### config.mk
export PLATFORM = ihp-sg13g2
export DESIGN_NAME = karatsuba_product_divider
export DESIGN_NICKNAME = d
export VERILOG_FILES = /design/src/rtl/karatsuba_product_divider.sv
export SDC_FILE = /design/constraint.sdc
export NUM_CORES = 1
export LEC_CHECK = 0
export BUFFER_PORTS_ARGS = -buffer_cell sg13g2_buf_2
export CORE_MARGIN = 20
export CORE_UTILIZATION = 30
export CTS_BUF_LIST = sg13g2_buf_16
export DETAILED_ROUTE_END_ITERATION = 8
export PLACE_DENSITY = 0.45
export SLEW_MARGIN = 10
export SYNTH_ARGS = -nofsm -noshare
export SYNTH_HDL_FRONTEND = slang
export SYNTH_SLANG_ARGS = --single-unit
### constraint.sdc
create_clock -name clk -period 1.2 [get_ports clk]
set_input_delay 0.12 -clock clk [delete_from_list [all_inputs] [get_ports clk]]
set_output_delay 0.12 -clock clk [all_outputs]
set_load 0.05 [all_outputs]
### src/rtl/karatsuba_product_divider.sv
// karatsuba_product_divider: sequential restoring divider closing the loop on the Karatsuba
//   multiplier; 2N-bit dividend / N-bit divisor -> 2N-bit quotient, N-bit remainder.
// Latency: out_valid rises 2N cycles after the accepting edge (1 cycle for divide-by-zero).
// Backpressure: result held in DONE until out_ready; in_ready low while BUSY/DONE,
//   one operation per 2N+2 cycles.
// Ports: clk, rst_n (sync, active-low) | in_valid/in_ready, dividend[2N], divisor[N] |
//   out_valid/out_ready, quotient[2N], remainder[N], div_zero.
// Optional: define KARDIV_CHECK_EN to add chk_factor[N] (in) and mismatch (out), which
//   flag a result that is not exactly {0,chk_factor} with zero remainder.
module karatsuba_product_divider #(
  parameter int N = 2
) (
  input  logic           clk,
  input  logic           rst_n,
  input  logic           in_valid,
  output logic           in_ready,
  input  logic [2*N-1:0] dividend,
  input  logic [N-1:0]   divisor,
  output logic           out_valid,
  input  logic           out_ready,
  output logic [2*N-1:0] quotient,
  output logic [N-1:0]   remainder,
  output logic           div_zero
`ifdef KARDIV_CHECK_EN
  ,
  input  logic [N-1:0]   chk_factor,
  output logic           mismatch
`endif
);

  localparam int CW = $clog2(2*N+1);

  typedef enum logic [1:0] {S_IDLE, S_BUSY, S_DONE} state_t;

  state_t         r_state;
  logic [2*N-1:0] r_work;   // dividend shifts out the top, quotient bits shift in the bottom
  logic [N-1:0]   r_rem;
  logic [N-1:0]   r_dvs;
  logic [CW-1:0]  r_cnt;
  logic           r_dz;

  logic [N:0]     w_t;
  logic           w_ge;
  logic [N-1:0]   w_diff;

  // Partial remainder with the next dividend bit appended; one extra bit so the
  // compare never overflows.
  assign w_t  = {r_rem, r_work[2*N-1]};
  assign w_ge = (w_t >= {1'b0, r_dvs});
  // When w_ge holds the true difference is below the divisor, so the low N bits
  // of a modulo-2^N subtraction are exact.
  assign w_diff = w_t[N-1:0] - r_dvs;

  always_ff @(posedge clk) begin
    if (!rst_n) begin
      r_state <= S_IDLE;
      r_work  <= '0;
      r_rem   <= '0;
      r_dvs   <= '0;
      r_cnt   <= '0;
      r_dz    <= 1'b0;
    end else begin
      case (r_state)
        S_IDLE: begin
          if (in_valid) begin
            r_dvs   <= divisor;
            r_state <= S_BUSY;
            if (divisor == '0) begin
              // Saturated result is loaded now; one idle BUSY cycle gives the
              // single-cycle divide-by-zero latency.
              r_work <= '1;
              r_rem  <= '1;
              r_dz   <= 1'b1;
              r_cnt  <= CW'(1);
            end else begin
              r_work <= dividend;
              r_rem  <= '0;
              r_dz   <= 1'b0;
              r_cnt  <= CW'(2*N);
            end
          end
        end
        S_BUSY: begin
          if (!r_dz) begin
            r_work <= {r_work[2*N-2:0], w_ge};
            r_rem  <= w_ge ? w_diff : w_t[N-1:0];
          end
          r_cnt <= r_cnt - CW'(1);
          if (r_cnt == CW'(1)) begin
            r_state <= S_DONE;
          end
        end
        S_DONE: begin
          if (out_ready) begin
            r_state <= S_IDLE;
          end
        end
        default: r_state <= S_IDLE;
      endcase
    end
  end

  // Gated with rst_n so upstream never sees ready while the block is held in reset.
  assign in_ready  = rst_n & (r_state == S_IDLE);
  assign out_valid = (r_state == S_DONE);
  assign quotient  = r_work;
  assign remainder = r_rem;
  assign div_zero  = r_dz;

`ifdef KARDIV_CHECK_EN
  logic [N-1:0] r_chk;

  always_ff @(posedge clk) begin
    if (!rst_n) begin
      r_chk <= '0;
    end else if (r_state == S_IDLE && in_valid) begin
      r_chk <= chk_factor;
    end
  end

  assign mismatch = (r_state == S_DONE) &
                    ((r_work != {{N{1'b0}}, r_chk}) | (r_rem != '0) | r_dz);
`endif

endmodule
==> results.sh, run 1 <==
export IMPL_arrival_ns=1.03
export IMPL_grt_overflow=0
export IMPL_wl_mm=2.958
export IMPL_clk_path_buf_depth=2
export IMPL_synth_compound_area_frac=0.1816
export IMPL_n_antenna_cell=0
export IMPL_post_cts_setup_buffer_count=0
export IMPL_drc=0
export IMPL_dp_hpwl_mm=2.406
export IMPL_via_count=755
export IMPL_cts_repair_resized=0
export IMPL_drv_cap=0
export IMPL_synthCells=105
export IMPL_pre_cts_ws_ns=0.1727
export IMPL_dr_pass1_iters=4
export IMPL_synth_simple_gate_area_share=0.2839
export IMPL_clock_latency_ns=0.12
export IMPL_p_leak_nw=192.7
export IMPL_rsz0062_at_grt="false"
export IMPL_synth_comb_area_leader="simple AND/OR/NAND/NOR gates"
export IMPL_tns_ns=0
export IMPL_fin_hold_ws_ns=0.1775
export IMPL_final_hold_violation_count=0
export IMPL_status="finished, final reports clean"
export IMPL_drive_gt1_frac=0.1714
export IMPL_path_class="flip-flop to flip-flop"
export IMPL_drv_slew=0
export IMPL_synth_seq_area_share=0.4490
export IMPL_start_kind="flip-flop"
export IMPL_grt_pass1_vias=797
export IMPL_setup_slack_ns=0.1832
export IMPL_powerDensity_nw_per_um2=748.1
export IMPL_cts_tree="built"
export IMPL_final_cells=140
export IMPL_grt_pass1_wl_mm=4.903
export IMPL_grt_max_degree=9
export IMPL_tapCellCount=0
export IMPL_yosys_warnings=1
export IMPL_synth_cell_types=25
export IMPL_rows=18
export IMPL_drtAntennaViolNets=0
export IMPL_fin_crit_ns=1.017
export IMPL_skew_ns=0.0007113
export IMPL_antenna_found_initial=0
export IMPL_tightest_slew_ns=0.1867
export IMPL_critPathMaxFanout=8
export IMPL_worst_path_buf_inv=1
export IMPL_crit_path_end_kind="flip-flop"
export IMPL_clock_sinks=14
export IMPL_synthMuxAreaShare=0.02375
export IMPL_syn_to_final_growth_pct=24.70
export IMPL_htreeDepth=1
export IMPL_cp_required_ns=1.21
export IMPL_syn_area_sq_um=1528
export IMPL_dieArea_sq_um=12400
export IMPL_dieWidth_um=111.4
export IMPL_cts_hold_fix_buffers=0
export IMPL_syn_area_per_cell_sq_um=14.55
export IMPL_grtUsageTotal=0.03592
export IMPL_synth_xor_area_frac=0.009502
export IMPL_dp_cells=137
export IMPL_path_clk_slew_ns=0.02
export IMPL_fp_dieH_um=111.4
export IMPL_max_stage_delay_ns=0.23
export IMPL_via_per_inst=5.393
export IMPL_slowest_stage="dfrbpq_1"
export IMPL_slew_headroom=0.9255
export IMPL_ios=19
export IMPL_critPathTopFamily="simple AND/OR/NAND/NOR gates"
export IMPL_synth_seq_cells=14
export IMPL_core_area_sq_um=4834
export IMPL_timing_fmax_mhz=983.5
export IMPL_ir_worst_vdd_v=0.005203
export IMPL_cts_root_buf="buf_16"
export IMPL_setup_viol=0
export IMPL_hold_path_class="input port to flip-flop"
export IMPL_start_util=0.3161
export IMPL_crit_path_cell_trace="nor2b_2, buf_1, nand2_1, a21oi_1, o21ai_1, and2_1"
export IMPL_dr_first_iter_drc_count=75
export IMPL_final_util=0.3941
export IMPL_numCtsBuffers=3
export IMPL_wl_per_cell_um=21.13
export IMPL_finalNetCount=152
export IMPL_fin_crit_sh=0.8473
export IMPL_portBuffers=18
export IMPL_fanout_violations=0
export IMPL_place_congestion=0.4795
cell usage in the layout (no fill, tap or decap), drive strengths merged:
cell,Yosys,routed
a21o,2,2
a21oi,5,5
a221oi,2,2
a22oi,3,3
and2,8,8
buf,3,25
dfrbpq,14,14
inv,5,5
mux2,2,2
nand2,16,16
nand2b,6,6
nand3,4,4
nand4,1,1
nor2,8,8
nor2b,3,3
nor3,2,2
nor4,1,1
o21ai,16,16
or2,2,2
tiehi,1,14
xnor2,1,1
through the flow:
step | power (mW) | cell area (sq um)
after floorplan | 0.8792 | 1622
after global placement | 0.9356 | 1769
after detailed placement | 0.9340 | 1769
after CTS | 1.440 | 1905
after global routing | 1.485 | 1905
final | 1.425 | 1905
cell families after synthesis:
logic type | after synthesis
muxes | 2
DFF | 14
and+or+nand+nor | 51
xor gates and xnor gates | 1
buffers and inverters | 8
AOI/OAI and AO/OA | 28
other | 1
worst paths after layout:
path                                                  end                       from  cells past startpoint  slack [ns]
worst max-delay path             quotient[0]$_SDFFE_PN0P_    r_state[0]$_SDFFE_PN0P_                      6        0.18
worst min-delay path                r_dvs[1]$_SDFFE_PN0P_                 divisor[1]                      3        0.18
worst max register to register   quotient[0]$_SDFFE_PN0P_    r_state[0]$_SDFFE_PN0P_                      6        0.18
worst min register to register  remainder[0]$_SDFFE_PN0P_  remainder[0]$_SDFFE_PN0P_                      2        0.32
final cells by class:
type	instances	area [sq um]
fillers	305	2928
multi-input cells	82	762.0
flip-flops and latches	14	685.8
repair buffers	22	192.3
clock buffers	3	136.1
tie cells	14	101.6
inverters	5	27.22
worst reg2reg max path, stage by stage, from the launching register on:
cell      delay [ns]
dfrbpq_1        0.23
nor2b_2         0.14
buf_1           0.18
nand2_1         0.11
a21oi_1         0.09
o21ai_1         0.08
and2_1          0.08
cells in the mapped netlist:
cell type	instances	area, sq um
a21o_1	2	25.40
a21oi_1	5	45.36
a221oi_1	2	29.03
a22oi_1	3	32.55
and2_1	8	72.58
buf_1	1	7.258
buf_4	1	14.52
buf_8	1	23.59
dfrbpq_1	14	685.8
inv_1	5	27.22
mux2_1	2	36.29
nand2_1	15	108.9
nand2_2	1	10.89
nand2b_1	6	54.43
nand3_1	4	36.29
nand4_1	1	10.89
nor2_1	8	58.06
nor2b_1	1	9.072
nor2b_2	2	25.40
nor3_1	2	18.14
nor4_1	1	10.89
o21ai_1	16	145.2
or2_1	2	18.14
tiehi	1	7.258
xnor2_1	1	14.52
power breakdown:
part / internal (mW) / switching (mW)
clock: 0.364 / 0.134
combinational: 0.0824 / 0.137
sequential: 0.684 / 0.0239
state kept, by name, indices dropped and copies added, names as in the netlist:
register   cells
quotient       4
r_dvs          2
r_state        2
remainder      2
r_cnt          3
div_zero       1
layer usage:
layer / part of all wire / global-route usage / routed length [um] / vias to the layer above
Metal1: - / - / - / 425
Metal2: 0.54 / 0.09041 / 1591 / 320
Metal3: 0.44 / 0.05607 / 1298 / 10
Metal4: 0.023 / 0.001965 / 68 / 0
Metal5: 0 / 0 / 0 / -
Note: power is estimated with default switching activity, not from simulation.
==> run 2, diff against run 1 <==
Settings changed: ABC_AREA set to 1, PLACE_DENSITY 0.45 to 0.47.
Clock period 1.2 ns to 0.8 ns, I/O delays scaled along.
==> run 2 against run 1 <==
Compared with the run above:
- the run now ends with negative setup slack unresolved
- sequential share of layout area down 4.9 points
- clock-buffer cell count did not move
- utilization increased by 11 points
- die area decreased by 2.9%
- worst setup slack worse by 0.35 ns
- final cell count increased by 28%
- global-route usage rose by 0.25 points
- cell area grew 17%
- synthesized cell count unchanged
- first-iteration DRC count fell by 47%
- fmax rose by 4.8%
- power rose by 69%
- critical endpoint is now quotient[2]$_SDFFE_PN0P_
==> results.sh, run 2 <==
export IMPL_portBuffers=18
export IMPL_clk_path_buf_depth=2
export IMPL_grt_overflow=0
export IMPL_drc=0
export IMPL_antenna_found_initial=0
export IMPL_metal3WireLength_mm=1.339
export IMPL_synthTopCellsByCount="inv_1, a21oi_1, dfrbpq_1, nand2_1, o21ai_1"
export IMPL_regArea_sq_um=693.1
export IMPL_syn_to_final_growth_pct=52.74
export IMPL_wl_mm=3.089
export IMPL_hold_path_class="input port to flip-flop"
export IMPL_wl_metal4_um=112
export IMPL_rows=17
export IMPL_critPathTopFamily="buffers and inverters"
export IMPL_slowest_stage="dfrbpq_2"
export IMPL_yosys_warnings=1
export IMPL_wl_metal2_mm=1.637
export IMPL_wl_per_cell_um=17.26
export IMPL_synth_simple_gate_area_share=0.1940
export IMPL_power_mw=2.403
export IMPL_drive_gt1_frac=0.2570
export IMPL_start_util=0.3284
export IMPL_synth_seq_area_share=0.4702
export IMPL_hold_start="out_ready"
export IMPL_grt_pass1_wl_mm=5.176
export IMPL_dp_cells=161
export IMPL_cp_startpoint="r_state[1]$_SDFFE_PN0P_"
export IMPL_dieArea_sq_um=12040
export IMPL_start_kind="flip-flop"
export IMPL_fin_crit_sh=1.212
export IMPL_drv_slew=0
export IMPL_powerDensity_nw_per_um2=1078
export IMPL_grt_max_degree=9
export IMPL_place_congestion=0.5007
export IMPL_synth_top_area_frac=0.4702
export IMPL_rsz0062_at_grt="true"
export IMPL_critPathMaxFanout=8
export IMPL_yosysMostFrequentCell="inv_1"
export IMPL_grtUsageTotal=0.03843
export IMPL_final_cell_mix="buf_1, buf_2, inv_1"
export IMPL_timing_fmax_mhz=1031
export IMPL_synth_top_cell_by_area="dfrbpq_1"
export IMPL_synthTopCellsByArea="dfrbpq_1, a21oi_1, o21ai_1"
export IMPL_core_area_sq_um=4442
export IMPL_finalNetCount=190
export IMPL_synthCells=105
export IMPL_cts_hold_fix_buffers=0
export IMPL_status="complete, but fails checks"
export IMPL_crit_path_end_kind="flip-flop"
export IMPL_clock_latency_ns=0.12
export IMPL_final_hold_violation_count=0
export IMPL_reg2reg_from="r_state[1]$_SDFFE_PN0P_"
export IMPL_slew_headroom=0.9273
export IMPL_n_antenna_cell=0
export IMPL_syn_area_per_cell_sq_um=13.89
export IMPL_ir_worst_vdd_v=0.01608
export IMPL_grt_pass1_vias=872
export IMPL_synth_cell_types=22
export IMPL_n_fill_cell=292
export IMPL_setup_slack_ns=-0.1698
export IMPL_fin_crit_ns=0.9698
export IMPL_via_count=856
export IMPL_cp_common_cell="inv_2"
export IMPL_crit_path_cell_trace="inv_2, nand3_1, buf_1, inv_2, nor2_2, inv_4, nand2_2, buf_8, o21ai_1, a21oi_2"
export IMPL_synth_comb_area_leader="compound AO/OA/AOI/OAI gates"
export IMPL_cts_root_buf="buf_16"
export IMPL_cts_tree="built"
export IMPL_cp_required_ns=0.80
export IMPL_synthMuxAreaShare=0
export IMPL_p_leak_nw=147.7
export IMPL_path_class="flip-flop to flip-flop"
export IMPL_synth_compound_area_frac=0.2039
export IMPL_syn_area_sq_um=1459
export IMPL_skew_ns=0.001483
export IMPL_worst_path_buf_inv=5
export IMPL_drv_cap=0
export IMPL_via_per_inst=4.782
export IMPL_drtAntennaViolNets=0
export IMPL_synth_seq_cells=14
export IMPL_fp_dieH_um=109.7
export IMPL_tightest_slew_ns=0.1824
export IMPL_ios=19
export IMPL_violations="negative setup slack"
export IMPL_synth_ff_type="dfrbpq_1"
export IMPL_final_cells=179
export IMPL_clock_sinks=14
export IMPL_final_common_cell="buf_1"
export IMPL_dr_max_layer_used="Metal4"
export IMPL_fanout_violations=0
export IMPL_dieWidth_um=109.7
export IMPL_dp_hpwl_mm=2.348
export IMPL_tapCellCount=0
export IMPL_arrival_ns=0.97
export IMPL_dr_first_iter_drc_count=40
export IMPL_numCtsBuffers=3
export IMPL_setup_viol=13
export IMPL_dr_pass1_iters=3
export IMPL_max_stage_delay_ns=0.19
export IMPL_path_clk_slew_ns=0.02
export IMPL_multi_input_area_sq_um=631.4
export IMPL_synth_xor_area_frac=0.01990
export IMPL_htreeDepth=1
export IMPL_largest_reg_flops=4
## run 2: layout make-up
class,count,share of cell area
clock buffers,3,0.06108
clock inverters,1,0.002443
inverters,22,0.06270
multi-input cells,66,0.2834
flip-flops and latches,14,0.3111
tie cells,14,0.04560
repair buffers,59,0.2337
## run 2: worst reg2reg max path, stage delays in order, from the launching register on
cell	delay, ns
dfrbpq_2	0.19
inv_2	0.03
nand3_1	0.10
buf_1	0.10
inv_2	0.03
nor2_2	0.04
inv_4	0.03
nand2_2	0.05
buf_8	0.09
o21ai_1	0.14
a21oi_2	0.05
## run 2: worst paths after layout
kind	endpoint	slack (ns)	cells after the start
max	quotient[2]$_SDFFE_PN0P_	-0.17	10
min	r_state[1]$_SDFFE_PN0P_	0.16	3
max reg2reg	quotient[2]$_SDFFE_PN0P_	-0.17	10
min reg2reg	quotient[1]$_SDFFE_PN0P_	0.31	2
## run 2: what timing repair did
action                                  4_1_cts  5_1_grt
endpoints found under the setup margin       11       14
setup buffers                                14        6
pin swaps                                     2        8
resized for setup                             8        3
hold endpoints to repair                      0        0
## run 2: cell families after synthesis
kind of cell              Yosys count
and+or+nand+nor                    33
AOI/OAI and AO/OA                  31
buffers and inverters              24
DFF                                14
xor gates and xnor gates            2
other                               1
## run 2: per-stage QoR
stage | cell area, sq um | TNS, ns | utilization | hold slack (ns) | worst slack [ns]
2_1_floorplan | 1562 | -0.9396 | - | 0.2045 | -0.1468
3_3_place_gp | 1911 | -1.062 | 0.4301 | 0.2829 | -0.1449
3_5_place_dp | 1911 | -1.204 | 0.4301 | 0.2891 | -0.1807
4_1_cts | 2190 | -1.296 | 0.4931 | 0.1546 | -0.1352
5_1_grt | 2228 | -2.406 | 0.5016 | 0.1619 | -0.2537
6_report | 2228 | -1.310 | 0.5016 | 0.1631 | -0.1698
## run 2: per-layer routing
| metal | global-route usage | vias to the layer above |
|---|---|---|
| Metal4 | 0.002765 | 0 |
| Metal2 | 0.09439 | 348 |
| Metal1 | - | 491 |
| Metal3 | 0.06115 | 17 |
| Metal5 | 0 | - |
## run 2: power breakdown
part / total, mW / switching [mW] / internal, mW
registers: 1.09 / 0.0342 / 1.06
logic: 0.556 / 0.319 / 0.236
clock network: 0.756 / 0.206 / 0.550
==> run 3, diff against run 2 <==
Settings changed: PLACE_DENSITY 0.47 to not set.
Clock period 0.8 ns to 0.9 ns, I/O delays scaled along.
==> run 3 against run 2 <==
Compared with the run above:
- the run still ends with negative setup slack unresolved
- worst setup slack gained 0.12 ns
- clock-buffer cell count is the same
- first-iteration DRC count grew 10%
- critical path type unchanged
- critical endpoint is now quotient[1]$_SDFFE_PN0P_
- largest power group unchanged
- highest routed layer unchanged
==> results.sh, run 3 (synthesis results as in run 2) <==
export IMPL_status="complete, but fails checks"
export IMPL_violations="negative setup slack"
export IMPL_critPathMaxFanout=8
export IMPL_dp_cells=150
export IMPL_path_clk_slew_ns=0.02
export IMPL_share_comb_of_total_power=0.203
export IMPL_portBuffers=18
export IMPL_numCtsBuffers=3
export IMPL_wl_mm=2.921
export IMPL_grt_pass1_wl_mm=5.047
export IMPL_cp_required_ns=0.90
export IMPL_clock_latency_ns=0.12
export IMPL_p_leak_nw=160.5
export IMPL_dieWidth_um=109.7
export IMPL_place_congestion=0.4993
export IMPL_dp_hpwl_mm=2.334
export IMPL_cts_tree="built"
export IMPL_power_net_switching_uw=464.1
export IMPL_regArea_sq_um=693.1
export IMPL_fin_area_sq_um=2016
export IMPL_seq_power_share=0.477
export IMPL_postPlaceCellArea_sq_um=1833
export IMPL_core_area_sq_um=4442
export IMPL_intPower_mw=1.575
export IMPL_multi_input_area_sq_um=620.5
export IMPL_final_cell_mix="buf_2, inv_1, buf_1"
export IMPL_dr_first_iter_drc_count=44
export IMPL_syn_to_final_growth_pct=38.18
export IMPL_clock_sinks=14
export IMPL_fin_crit_ns=0.9460
export IMPL_via_count=826
export IMPL_drive_gt1_frac=0.2803
export IMPL_tightest_slew_ns=0.1811
export IMPL_finalNetCount=169
export IMPL_drv_cap=0
export IMPL_slew_headroom=0.9278
export IMPL_final_hold_violation_count=0
export IMPL_tns_ns=-0.1496
export IMPL_hold_path_class="input port to flip-flop"
export IMPL_drv_slew=0
export IMPL_fin_hold_ws_ns=0.1715
export IMPL_fin_crit_sh=1.051
export IMPL_final_cells=157
export IMPL_fanout_violations=0
export IMPL_dr_pass1_iters=4
export IMPL_fp_dieH_um=109.7
export IMPL_p_clk_frac=0.320
export IMPL_dieArea_sq_um=12040
export IMPL_ios=19
export IMPL_start_util=0.3284
export IMPL_htreeDepth=1
export IMPL_rows=17
export IMPL_setup_slack_ns=-0.04596
export IMPL_n_fill_cell=285
export IMPL_wl_per_cell_um=18.61
export IMPL_power_mw=2.040
export IMPL_drc=0
export IMPL_tapCellCount=0
export IMPL_grt_max_degree=9
export IMPL_path_class="flip-flop to flip-flop"
export IMPL_clk_path_buf_depth=2
export IMPL_drtAntennaViolNets=0
export IMPL_arrival_ns=0.94
export IMPL_ir_worst_vdd_v=0.009756
export IMPL_powerDensity_nw_per_um2=1012
export IMPL_n_antenna_cell=0
export IMPL_rsz0062_at_grt="true"
export IMPL_cts_hold_fix_buffers=0
export IMPL_grt_pass1_vias=878
export IMPL_via_per_inst=5.261
export IMPL_setup_viol=6
export IMPL_pre_cts_ws_ns=-0.05948
export IMPL_start_kind="flip-flop"
export IMPL_grtUsageTotal=0.03657
export IMPL_cts_root_buf="buf_16"
export IMPL_largest_reg_flops=4
export IMPL_timing_fmax_mhz=1057
export IMPL_skew_ns=0.0004279
export IMPL_crit_path_end_kind="flip-flop"
export IMPL_final_util=0.4538
export IMPL_final_common_cell="buf_2"
export IMPL_p_sw_frac=0.2275
export IMPL_antenna_found_initial=0
export IMPL_grt_overflow=0
==> run 3: power groups by stage <==
stage | clock, mW | combinational [mW] | sequential, mW
2_1_floorplan | 0 | 0.205 | 1.04
3_3_place_gp | 0 | 0.388 | 0.978
3_5_place_dp | 0 | 0.395 | 0.980
4_1_cts | 0.666 | 0.412 | 0.974
5_1_grt | 0.696 | 0.457 | 0.982
6_report | 0.653 | 0.413 | 0.974
==> run 3: layout make-up <==
type / count / area share
Timing Repair Buffer: 38 / 0.1602
Multi-Input combinational cell: 66 / 0.3078
Clock buffer: 3 / 0.06751
Tie cell: 14 / 0.05041
Inverter: 22 / 0.07021
Sequential cell: 14 / 0.3438
==> run 3: per-layer routing <==
metal | GRT usage | share of wire | wire length (um) | vias up
Metal2 | 0.09163 | 0.51 | 1497 | 355
Metal3 | 0.05583 | 0.44 | 1286 | 26
Metal1 | - | - | - | 445
Metal4 | 0.003949 | 0.047 | 137 | 0
Metal5 | 0 | 0 | 0 | -
==> run 3: path summary, 6_finish.rpt <==
path / from / end / slack, ns / cells past startpoint
setup / recovery: r_state[1]$_SDFFE_PN0P_ / quotient[1]$_SDFFE_PN0P_ / -0.05 / 8
hold / removal: out_ready / r_state[1]$_SDFFE_PN0P_ / 0.17 / 3
hold reg to reg: quotient[2]$_SDFFE_PN0P_ / quotient[2]$_SDFFE_PN0P_ / 0.32 / 2
setup reg to reg: r_state[1]$_SDFFE_PN0P_ / quotient[1]$_SDFFE_PN0P_ / -0.05 / 8
==> run 3: timing repair <==
item | CTS | global route
gates cloned | 0 | 0
setup endpoints to repair | 6 | 11
resized for setup | 3 | 3
setup buffers | 5 | 3
pin swaps | 5 | 4
==> run 3: worst max-delay path, cell delays in order (launching register included) <==
cell and delay (ns):
dfrbpq_2 0.19, inv_2 0.03, nand3_1 0.13, inv_2 0.06
nor2_2 0.05, inv_4 0.03, nand2_2 0.12, o21ai_1 0.16
a21oi_2 0.05
